`src/rtl/sll_seq_shifter.sv`:
```
// -----------------------------------------------------------------------------
// sll_seq_shifter
//
// Sequential logical left shifter. An accepted operand is shifted by one
// binary-weighted stage per clock (stage k shifts by 2**k when amount bit k is
// set). The result therefore appears a fixed SHW cycles after the accept,
// whatever the shift amount. The result is held in DONE until the consumer
// takes it. WIDTH must equal 2**SHW.
//
// Ports
//   clk           in   clock, all state updates on the rising edge
//   rst           in   synchronous active-high reset
//   in_valid      in   request present
//   in_ready      out  block can accept a request (IDLE only)
//   data_in       in   [WIDTH-1:0] operand to shift
//   shift_amount  in   [SHW-1:0] left-shift distance
//   out_valid     out  result present (DONE only)
//   out_ready     in   consumer accepts the result
//   data_out      out  [WIDTH-1:0] working register (the result in DONE)
//   busy          out  high in any state other than IDLE
// -----------------------------------------------------------------------------
module sll_seq_shifter #(
  parameter int WIDTH = 32,
  parameter int SHW   = 5
) (
  input  logic             clk,
  input  logic             rst,
  input  logic             in_valid,
  output logic             in_ready,
  input  logic [WIDTH-1:0] data_in,
  input  logic [SHW-1:0]   shift_amount,
  output logic             out_valid,
  input  logic             out_ready,
  output logic [WIDTH-1:0] data_out,
  output logic             busy
);

  // Stage counter only needs to count 0..SHW-1.
  localparam int               STW       = (SHW > 1) ? $clog2(SHW) : 1;
  localparam logic [STW-1:0]   LAST_STAGE = STW'(SHW - 1);

  typedef enum logic [1:0] {
    IDLE  = 2'd0,
    SHIFT = 2'd1,
    DONE  = 2'd2
  } state_e;

  state_e           state_q, state_d;
  logic [WIDTH-1:0] work_q,  work_d;
  logic [SHW-1:0]   amt_q,   amt_d;
  logic [STW-1:0]   stage_q, stage_d;

  // NOTE: every combinational output gets a default before the case
  // statement, so no path can leave a variable unassigned and infer a latch.
  always_comb begin
    state_d = state_q;
    work_d  = work_q;
    amt_d   = amt_q;
    stage_d = stage_q;

    unique case (state_q)
      IDLE: begin
        // in_ready is 1 in IDLE, so in_valid alone signals an accept.
        if (in_valid) begin
          work_d  = data_in;
          amt_d   = shift_amount;
          stage_d = '0;
          state_d = SHIFT;
        end
      end

      SHIFT: begin
        // Each stage has a constant shift distance; selecting it by comparing
        // against the counter keeps the datapath a simple mux of fixed shifts.
        for (int k = 0; k < SHW; k++) begin
          if (stage_q == STW'(k) && amt_q[k]) begin
            work_d = work_q << (1 << k);
          end
        end
        if (stage_q == LAST_STAGE) begin
          stage_d = '0;
          state_d = DONE;
        end else begin
          stage_d = stage_q + STW'(1);
        end
      end

      DONE: begin
        // Returning to IDLE (not straight to a new accept) is what makes
        // consume and accept impossible in the same cycle.
        if (out_ready) begin
          state_d = IDLE;
        end
      end

      default: state_d = IDLE;
    endcase
  end

  // NOTE: state registers use non-blocking assignments so every flop samples
  // the pre-edge values, independent of statement order.
  always_ff @(posedge clk) begin
    if (rst) begin
      state_q <= IDLE;
      work_q  <= '0;
      amt_q   <= '0;
      stage_q <= '0;
    end else begin
      state_q <= state_d;
      work_q  <= work_d;
      amt_q   <= amt_d;
      stage_q <= stage_d;
    end
  end

  assign in_ready  = (state_q == IDLE);
  assign busy      = (state_q != IDLE);
  assign out_valid = (state_q == DONE);
  assign data_out  = work_q;

endmodule
```
`config.mk`:
```
export PLATFORM = ihp-sg13g2
export DESIGN_NAME = sll_seq_shifter
export DESIGN_NICKNAME = d
export VERILOG_FILES = /design/src/rtl/sll_seq_shifter.sv
export SDC_FILE = /design/constraint.sdc
export NUM_CORES = 1
export LEC_CHECK = 0
export ABC_AREA = 1
export BUFFER_PORTS_ARGS = -buffer_cell sg13g2_buf_1
export CORE_ASPECT_RATIO = 0.75
export CORE_UTILIZATION = 35
export DETAILED_ROUTE_END_ITERATION = 6
export PLACE_DENSITY = 0.54
export SYNTH_ARGS = -nofsm -noshare
export SYNTH_HDL_FRONTEND = slang
export SYNTH_SLANG_ARGS = --single-unit
```
`constraint.sdc`:
```
create_clock -name clk -period 1.4 [get_ports clk]
set_clock_uncertainty 0.15 [all_clocks]
set_input_delay 0.14 -clock clk [delete_from_list [all_inputs] [get_ports clk]]
set_output_delay 0.14 -clock clk [all_outputs]
set_load 0.01 [all_outputs]
```
==> results of run 1 <==
## where the power goes
part | switching, mW | internal (mW) | total, mW
Combinational | 0.570 | 0.449 | 1.02
Sequential | 0.0998 | 1.80 | 1.90
Clock | 0.359 | 0.486 | 0.845
Total | 1.03 | 2.73 | 3.76
## stage by stage
stage	TNS, ns	setup WS, ns	hold slack [ns]
4_1_cts	0	0.00472	0.00181
3_3_place_gp	-0.159	-0.0414	0.135
6_report	-0.00497	-0.00462	0.00680
5_1_grt	-2.33	-0.110	0.00648
2_1_floorplan	0	0.0600	0.0427
3_5_place_dp	-1.29	-0.108	0.131
## worst reg2reg max path: cells and delay by family (launching register included)
| kind | cells | stage delay, ns |
|---|---|---|
| buffers and inverters | 5 | 0.39 |
| flip-flops | 1 | 0.21 |
| AND/OR/NAND/NOR | 7 | 0.53 |
## registers in the layout (all words and copies together), names as in the netlist
register  count
amt_q         5
state_q       2
stage_q       3
data_out     32
## cell families (layout without fill, tap and decap cells)
kind of cell / count (synthesis) / after routing / share of synthesized area
buf+inv: 95 / 244 / 0.104
flops: 42 / 42 / 0.318
simple gates: 350 / 350 / 0.429
other cells: 1 / 42 / 0.00112
compound gates: 104 / 104 / 0.147
## how the worst max path moves through the flow
stage,from,to,cells after the start
finish,stage_q[2],data_out[2],12
global route,stage_q[1],data_out[17],11
CTS,stage_q[1],data_out[22],11
detailed placement,stage_q[1],data_out[22],11
global placement,stage_q[1],data_out[17],11
floorplan,state_q[0],data_out[7],12
## cell type report
type                    instances  area share
flip-flops and latches         42       0.238
repair buffers                178       0.210
tie cells                      42      0.0351
multi-input cells             454       0.453
clock buffers                   9      0.0245
inverters                      51      0.0349
clock inverters                 6     0.00377
## cell usage after synthesis (all sizes together)
master,number
nand2b,2
inv,51
nor3,2
nand4,1
a21o,1
buf,44
tiehi,1
nand2,180
nor2,52
dfrbpq,42
nand3,86
o21ai,15
a21oi,85
a22oi,3
nor2b,27
## per-layer routing
layer	up-vias	track usage
Metal3	84	0.152
Metal5	-	0
Metal1	2270	-
Metal4	2	0
Metal2	1899	0.187
## what timing repair did
action | in CTS | in global routing
pin swaps | 1 | 32
gates resized for setup | 16 | 71
endpoints found under the setup margin | 32 | 32
setup buffers | 9 | 7
endpoints found under the hold margin | 0 | 0
==> impl_metrics.ini, run 1 <==
[critical_path]
r2r_setup_slack_ns = -0.005
critPathBufInv = 5
cp_common_cell = nand2_2
path_cells = inv_1 -> nand2_1 -> nor2_2 -> buf_8 -> inv_4 -> nand3_1 -> nand2_2 -> nand2_2 -> buf_8 -> buf_16 -> nand2_2 -> nor2b_2
timing.rr.start = stage_q[2]
worstSetupPathType = reg2reg
cp_data_required_time_ns = 1.31
critPathTopFamily = simple AND/OR/NAND/NOR gates
cp_max_fo = 8
worstPathArrival_ns = 1.31
critPathMaxStageDelay_ns = 0.21
cp-start-kind = flop
r2r_cells = 12
r2r-end = data_out[2]
endpoint_kind = flop
crit_slowest_cell = dfrbpq_2

[die]
start_util = 0.364
rows = 30
io_pins = 76
die-area_sq_mm = 0.0293
core-area_sq_mm = 0.0177
taps = 0
die_h_um = 153
die_x_um = 192

[sta]
worstMarginPinSlew_ns = 0.192
rsz0062_at_grt = yes
fin_crit_sh = 1.00
fin_ws_ns = -0.00462
final-max-slew-violation-count = 0
drv_fanout = 0
slew_headroom = 0.923
hold_violations = 0
fmaxAchievable_ghz = 0.712
finalCriticalPeriod_ns = 1.40
report.final.setup_viol = 2

[finish]
fin_cells = 782
final_cell_mix = nand2_1, buf_1, nand3_1
seqCellArea_sq_mm = 0.00206
finish.utilization = 0.489
multi_input_area_sq_mm = 0.00393
area_delta_synth_final_pct = 34.1
final_common_cell = nand2_1
layout.nets = 819
fillers = 1173
diodes = 0
fin_area_sq_mm = 0.00867
drive_above_1_share = 0.165

[cts]
cts_root_buffer = buf_8
holdBufCountCts = 0
path_clk_slew_ns = 0.03
clock_latency_ns = 0.18
cts_buffers = 9
cts_tree = done
htree_levels = 3
clock_path_buffers = 2
clock_sinks = 42

[drt]
via_count = 4255
wl_metal2_um = 9040
wl_um = 18600
wl_per_cell_um = 23.8
wl_metal3_um = 9050
first_pass_iters = 4
drt_iter0_markers = 299
viasPerCell = 5.44
highest_layer = Metal5
wl_metal4_um = 485
ant_nets = 0
drc_errors = 0

[placed_design]
place_area_sq_mm = 0.00789
io_buffers = 75
hpwl_um = 14900
gp_congestion = 0.494
placed_cells = 752

[synth]
netlist_area_sq_mm = 0.00647
postSynthAreaPerCell_sq_um = 10.9
yosys.area.top_type_share = 0.318
ys_warn_count = 1
ys_seq_area_frac = 0.318
synth.distinct_cells = 22
netlist_instances = 592
yosys.area.top_type = dfrbpq_1
yosys-top-cells-area = dfrbpq_1, nand2_1, nand3_1
ys_seq_elements = 42

[pwr]
peakVddDrop_uv = 20600
power_density_mw_per_mm2 = 433
leakage_nw = 601
finalPower_mw = 3.76

[outcome]
violations = negative setup slack
status = complete, but fails checks

[grt]
grt_overflow_total = 0
track_usage = 0.0841
antenna_found_initial = 0
grt_max_degree = 9
grt_pass1_vias = 4344
grt_pass1_wl_um = 28300

[worst_hold_path]
worstHoldEndpoint = state_q[1]
worstHoldStart = rst
min_path_cells = 2
hold_class = in2reg

[job]
maxCapViolations = 0
Note: power is estimated with default switching activity, not from simulation.
==> inputs of run 2 (changes only) <==
--- a/config.mk
+++ b/config.mk
@@ -7,10 +7,12 @@
 export LEC_CHECK = 0
 export ABC_AREA = 1
 export BUFFER_PORTS_ARGS = -buffer_cell sg13g2_buf_1
-export CORE_ASPECT_RATIO = 0.75
+export CELL_PAD_IN_SITES_DETAIL_PLACEMENT = 1
+export CELL_PAD_IN_SITES_GLOBAL_PLACEMENT = 1
+export CORE_ASPECT_RATIO = 1.1
 export CORE_UTILIZATION = 35
 export DETAILED_ROUTE_END_ITERATION = 6
-export PLACE_DENSITY = 0.54
+export PLACE_DENSITY = 0.71
 export SYNTH_ARGS = -nofsm -noshare
 export SYNTH_HDL_FRONTEND = slang
 export SYNTH_SLANG_ARGS = --single-unit
==> impl_metrics.ini, run 2 (synthesized netlist as in run 1, its figures left out) <==
[critical_path]
cp_max_fo = 6
cp_common_cell = nand2_2
r2r_setup_slack_ns = -0.0003
cp_data_required_time_ns = 1.30
worstSetupPathType = reg2reg
crit_slowest_cell = dfrbpq_2
path_cells = nor2_2 -> nand3_1 -> nand2_2 -> nor2b_2 -> nand3_1 -> nand2_2 -> nand2_2 -> inv_4 -> buf_16 -> nor2_2 -> nor2_1
worstPathArrival_ns = 1.30
r2r_cells = 11
crit_end = data_out[31]
cp-start-kind = flop
timing.rr.start = stage_q[1]
critPathMaxStageDelay_ns = 0.23
r2r-end = data_out[31]
endpoint_kind = flop
crit_start = stage_q[1]

[die]
die_h_um = 178
die-area_sq_mm = 0.0292
core-area_sq_mm = 0.0181
io_pins = 76
rows = 37
start_util = 0.358
taps = 0
die_x_um = 165

[placed_design]
placed_cells = 747
gp_congestion = 0.505
io_buffers = 75
hpwl_um = 15900

[drt]
viasPerCell = 5.49
drt_iter0_markers = 251
ant_nets = 0
wl_per_cell_um = 25.1
wl_um = 19500
via_count = 4262
drc_errors = 0
first_pass_iters = 4

[finish]
final_cell_mix = nand2_1, buf_1, nand3_1
diodes = 0
final_common_cell = nand2_1
finish.utilization = 0.472
layout.nets = 813
drive_above_1_share = 0.165
area_delta_synth_final_pct = 31.8
fin_cells = 776
largest_reg_flops = 32

[grt]
track_usage = 0.0903
grt_pass1_vias = 4467
antenna_found_initial = 0
grt_max_degree = 9
grt_overflow_total = 0
grt_pass1_wl_um = 29800

[pwr]
sw_frac_of_total = 0.271
power_density_mw_per_mm2 = 435
p_sw_mw = 1.00
peakVddDrop_uv = 5750
p_comb_frac = 0.263
power_frac_clock = 0.224
power_frac_seq = 0.512
leakage_nw = 557
p_int_mw = 2.70

[cts]
htree_levels = 3
clock_sinks = 42
clock_latency_ns = 0.18
cts_root_buffer = buf_8
cts_buffers = 9
clock_path_buffers = 2
path_clk_slew_ns = 0.03
cts_tree = done

[sta]
timing.hold.ws_ns = 0.0157
drv_fanout = 0
fin_ws_ns = -0.000283
fmaxAchievable_ghz = 0.714
report.final.setup_viol = 1
final-max-slew-violation-count = 0
finalCriticalPeriod_ns = 1.40
fin_crit_sh = 1.00
worstMarginPinSlew_ns = 0.196
slew_headroom = 0.922
rsz0062_at_grt = yes
tns_ns = -0.000283
hold_violations = 0

[worst_hold_path]
hold_class = in2reg

[outcome]
violations = negative setup slack
status = complete, but fails checks

[job]
maxCapViolations = 0
## run 2: cell count changes in the layout (fill, tap and decap cells not counted), moves of 2 or more
| cell | delta |
|---|---|
| a21oi_1 | +4 |
| a21oi_2 | -4 |
| buf_1 | -8 |
| buf_16 | -2 |
| buf_2 | +6 |
| buf_4 | -2 |
| inv_1 | -2 |
| inv_2 | +3 |
| nor2_1 | +5 |
| nor2_2 | -5 |
| nor3_1 | -2 |
| nor3_2 | +2 |
## run 2: metal layers
layer	routed length, um	vias to the layer above	track usage
Metal3	8150	63	0.136
Metal2	10700	1944	0.234
Metal4	618	0	0.00139
Metal5	0	-	0
Metal1	-	2255	-
## run 2: power by group through the flow
stage	Sequential, mW	Clock (mW)	Combinational, mW
2_1_floorplan	1.89	0	0.503
3_3_place_gp	1.91	0	0.829
5_1_grt	1.92	0.913	1.09
6_report	1.90	0.831	0.976
4_1_cts	1.90	0.858	0.870
3_5_place_dp	1.91	0	0.852
## run 2: layout make-up
type	instances	area [sq um]
tie	42	305
timing repair buffer	172	1690
inverter	51	296
fill	1438	9540
sequential	42	2060
multi-input combinational	454	3920
clock inverter	6	32.7
clock buffer	9	212
## run 2: per-stage QoR
stage | worst slack [ns] | cell area (sq um) | power, mW
after detailed placement | -0.0728 | 7710 | 2.77
after global placement | -0.0417 | 7710 | 2.74
after CTS | -0.00373 | 8030 | 3.63
final | -0.000283 | 8520 | 3.71
after floorplan | 0.0600 | 6760 | 2.40
after global routing | -0.0788 | 8520 | 3.92
## run 2: worst min-delay path by stage
stage,start,end,slack [ns],depth (start not counted)
finish,out_ready,state_q[1],0.02,3
global route,out_ready,state_q[1],0.009,3
CTS,out_ready,state_q[1],0.004,3
detailed placement,amt_q[2],amt_q[2],0.14,2
global placement,amt_q[1],amt_q[1],0.13,2
floorplan,rst,stage_q[2],0.04,1
## run 2: critical path: cells and delay by family (launching register included)
family | cells | cell delay (ns)
buf+inv | 2 | 0.18
simple gates | 9 | 0.72
flops | 1 | 0.23
## run 2: what timing repair did
action                     CTS  global route
hold buffers                 1             0
hold endpoints to repair     1             0
pin swaps                    1            37
cloned                       0             0
setup endpoints to repair   32            32
setup buffers                4            12
resized for setup            8            92
==> inputs of run 3 (changes only) <==
--- a/config.mk
+++ b/config.mk
@@ -11,6 +11,7 @@
 export CELL_PAD_IN_SITES_GLOBAL_PLACEMENT = 1
 export CORE_ASPECT_RATIO = 1.1
 export CORE_UTILIZATION = 35
+export CTS_BUF_LIST = sg13g2_buf_2
 export DETAILED_ROUTE_END_ITERATION = 6
 export PLACE_DENSITY = 0.71
 export SYNTH_ARGS = -nofsm -noshare
==> impl_metrics.ini, run 3 (synthesized netlist as in run 1, its figures left out) <==
[die]
rows = 37
die_x_um = 165
taps = 0
core-area_sq_mm = 0.0181
die_h_um = 178
die-area_sq_mm = 0.0292
io_pins = 76
start_util = 0.358

[sta]
finalCriticalPeriod_ns = 1.39
final-max-slew-violation-count = 0
worstMarginPinSlew_ns = 0.234
fmaxAchievable_ghz = 0.721
timing.hold.ws_ns = 0.0401
drv_fanout = 0
slew_headroom = 0.906
report.final.setup_viol = 0
fin_crit_sh = 0.991
fin_ws_ns = 0.0123
hold_violations = 0
rsz0062_at_grt = yes

[finish]
final_cell_mix = nand2_1, buf_1, nand3_1
final_common_cell = nand2_1
fillers = 1426
drive_above_1_share = 0.148
layout.nets = 840
seqCellArea_sq_mm = 0.00206
finish.utilization = 0.488
largest_reg_flops = 32
multi_input_area_sq_mm = 0.00388
diodes = 0
area_delta_synth_final_pct = 36.2

[cts]
cts_tree = done
cts_root_buffer = buf_2
cts_buffers = 9
htree_levels = 3
path_clk_slew_ns = 0.07
clock_path_buffers = 2
clock_sinks = 42
clock_latency_ns = 0.30

[drt]
ant_nets = 0
first_pass_iters = 4
via_count = 4379
wl_metal3_um = 8200
wl_metal4_um = 769
drc_errors = 0
wl_metal2_um = 11100
drt_iter0_markers = 286
viasPerCell = 5.45
wl_per_cell_um = 25.0
wl_um = 20100
highest_layer = Metal4

[placed_design]
pre_cts_slack_ns = -0.0728
gp_congestion = 0.505
io_buffers = 75
hpwl_um = 15900

[critical_path]
critPathMaxStageDelay_ns = 0.24
crit_slowest_cell = dfrbpq_2
cp_data_required_time_ns = 1.40
critPathBufInv = 2
worstPathArrival_ns = 1.39
cp-start-kind = flop
cp_max_fo = 6
endpoint_kind = flop
timing.rr.start = stage_q[1]
cp_common_cell = nand2_2
worstSetupPathType = reg2reg
crit_start = stage_q[1]
path_cells = nor2_2 -> nand3_1 -> nand2_2 -> nor2b_2 -> nand3_1 -> nand2_2 -> nand2_2 -> inv_4 -> buf_8 -> nor2_2 -> nor2_1
critPathTopFamily = simple AND/OR/NAND/NOR gates

[grt]
grt_pass1_wl_um = 30700
antenna_found_initial = 0
grt_pass1_vias = 4602
grt_overflow_total = 0
grt_max_degree = 9
track_usage = 0.0937

[pwr]
leakage_nw = 543
power_density_mw_per_mm2 = 378
peakVddDrop_uv = 6810
finalPower_mw = 3.33

[outcome]
status = completed

[job]
maxCapViolations = 0

[worst_hold_path]
hold_class = in2reg
worstHoldStart = data_in[13]
==> run 3: path summary, 6_finish.rpt <==
path,cells after the start,slack (ns),to
hold reg to reg,2,0.15,amt_q[2]
hold / removal,5,0.04,data_out[13]
setup reg to reg,11,0.01,data_out[31]
setup / recovery,11,0.01,data_out[31]
==> run 3: layout make-up <==
class / instances / area share
Clock buffer: 9 / 0.00927
Clock inverter: 6 / 0.00371
Inverter: 51 / 0.0336
Multi-Input combinational cell: 454 / 0.441
Sequential cell: 42 / 0.234
Tie cell: 42 / 0.0346
Timing Repair Buffer: 199 / 0.244
==> run 3: worst reg2reg max path, stage delays in order, from the launching register on <==
cell,delay (ns)
dfrbpq_2,0.24
nor2_2,0.06
nand3_1,0.07
nand2_2,0.07
nor2b_2,0.07
nand3_1,0.13
nand2_2,0.07
nand2_2,0.13
inv_4,0.08
buf_8,0.10
nor2_2,0.04
nor2_1,0.06
==> run 3: power breakdown <==
group / switching, mW / internal (mW) / total [mW]
Clock: 0.302 / 0.140 / 0.442
Combinational: 0.559 / 0.448 / 1.01
Sequential: 0.106 / 1.78 / 1.88
Total: 0.967 / 2.37 / 3.33
==> run 3: repair_timing <==
item | 4_1_cts | 5_1_grt
hold buffers | 35 | 0
resized for setup | 14 | 73
setup buffers | 4 | 5
pin swaps | 1 | 23
setup endpoints to repair | 31 | 32
gates cloned | 0 | 0
hold endpoints to repair | 36 | 0
==> run 3: per-layer routing <==
layer / track usage / vias to the layer above
Metal2: 0.247 / 1964
Metal3: 0.137 / 103
Metal4: 0.00248 / 0
Metal1: - / 2312
Metal5: 0 / -
==> run 3: per-stage QoR <==
stage	cells	cell area, sq um	TNS (ns)
2_1_floorplan	633	6760	0
3_3_place_gp	747	7710	-0.325
3_5_place_dp	747	7710	-1.04
4_1_cts	801	8480	-0.00637
5_1_grt	803	8810	-1.66
6_report	803	8810	0
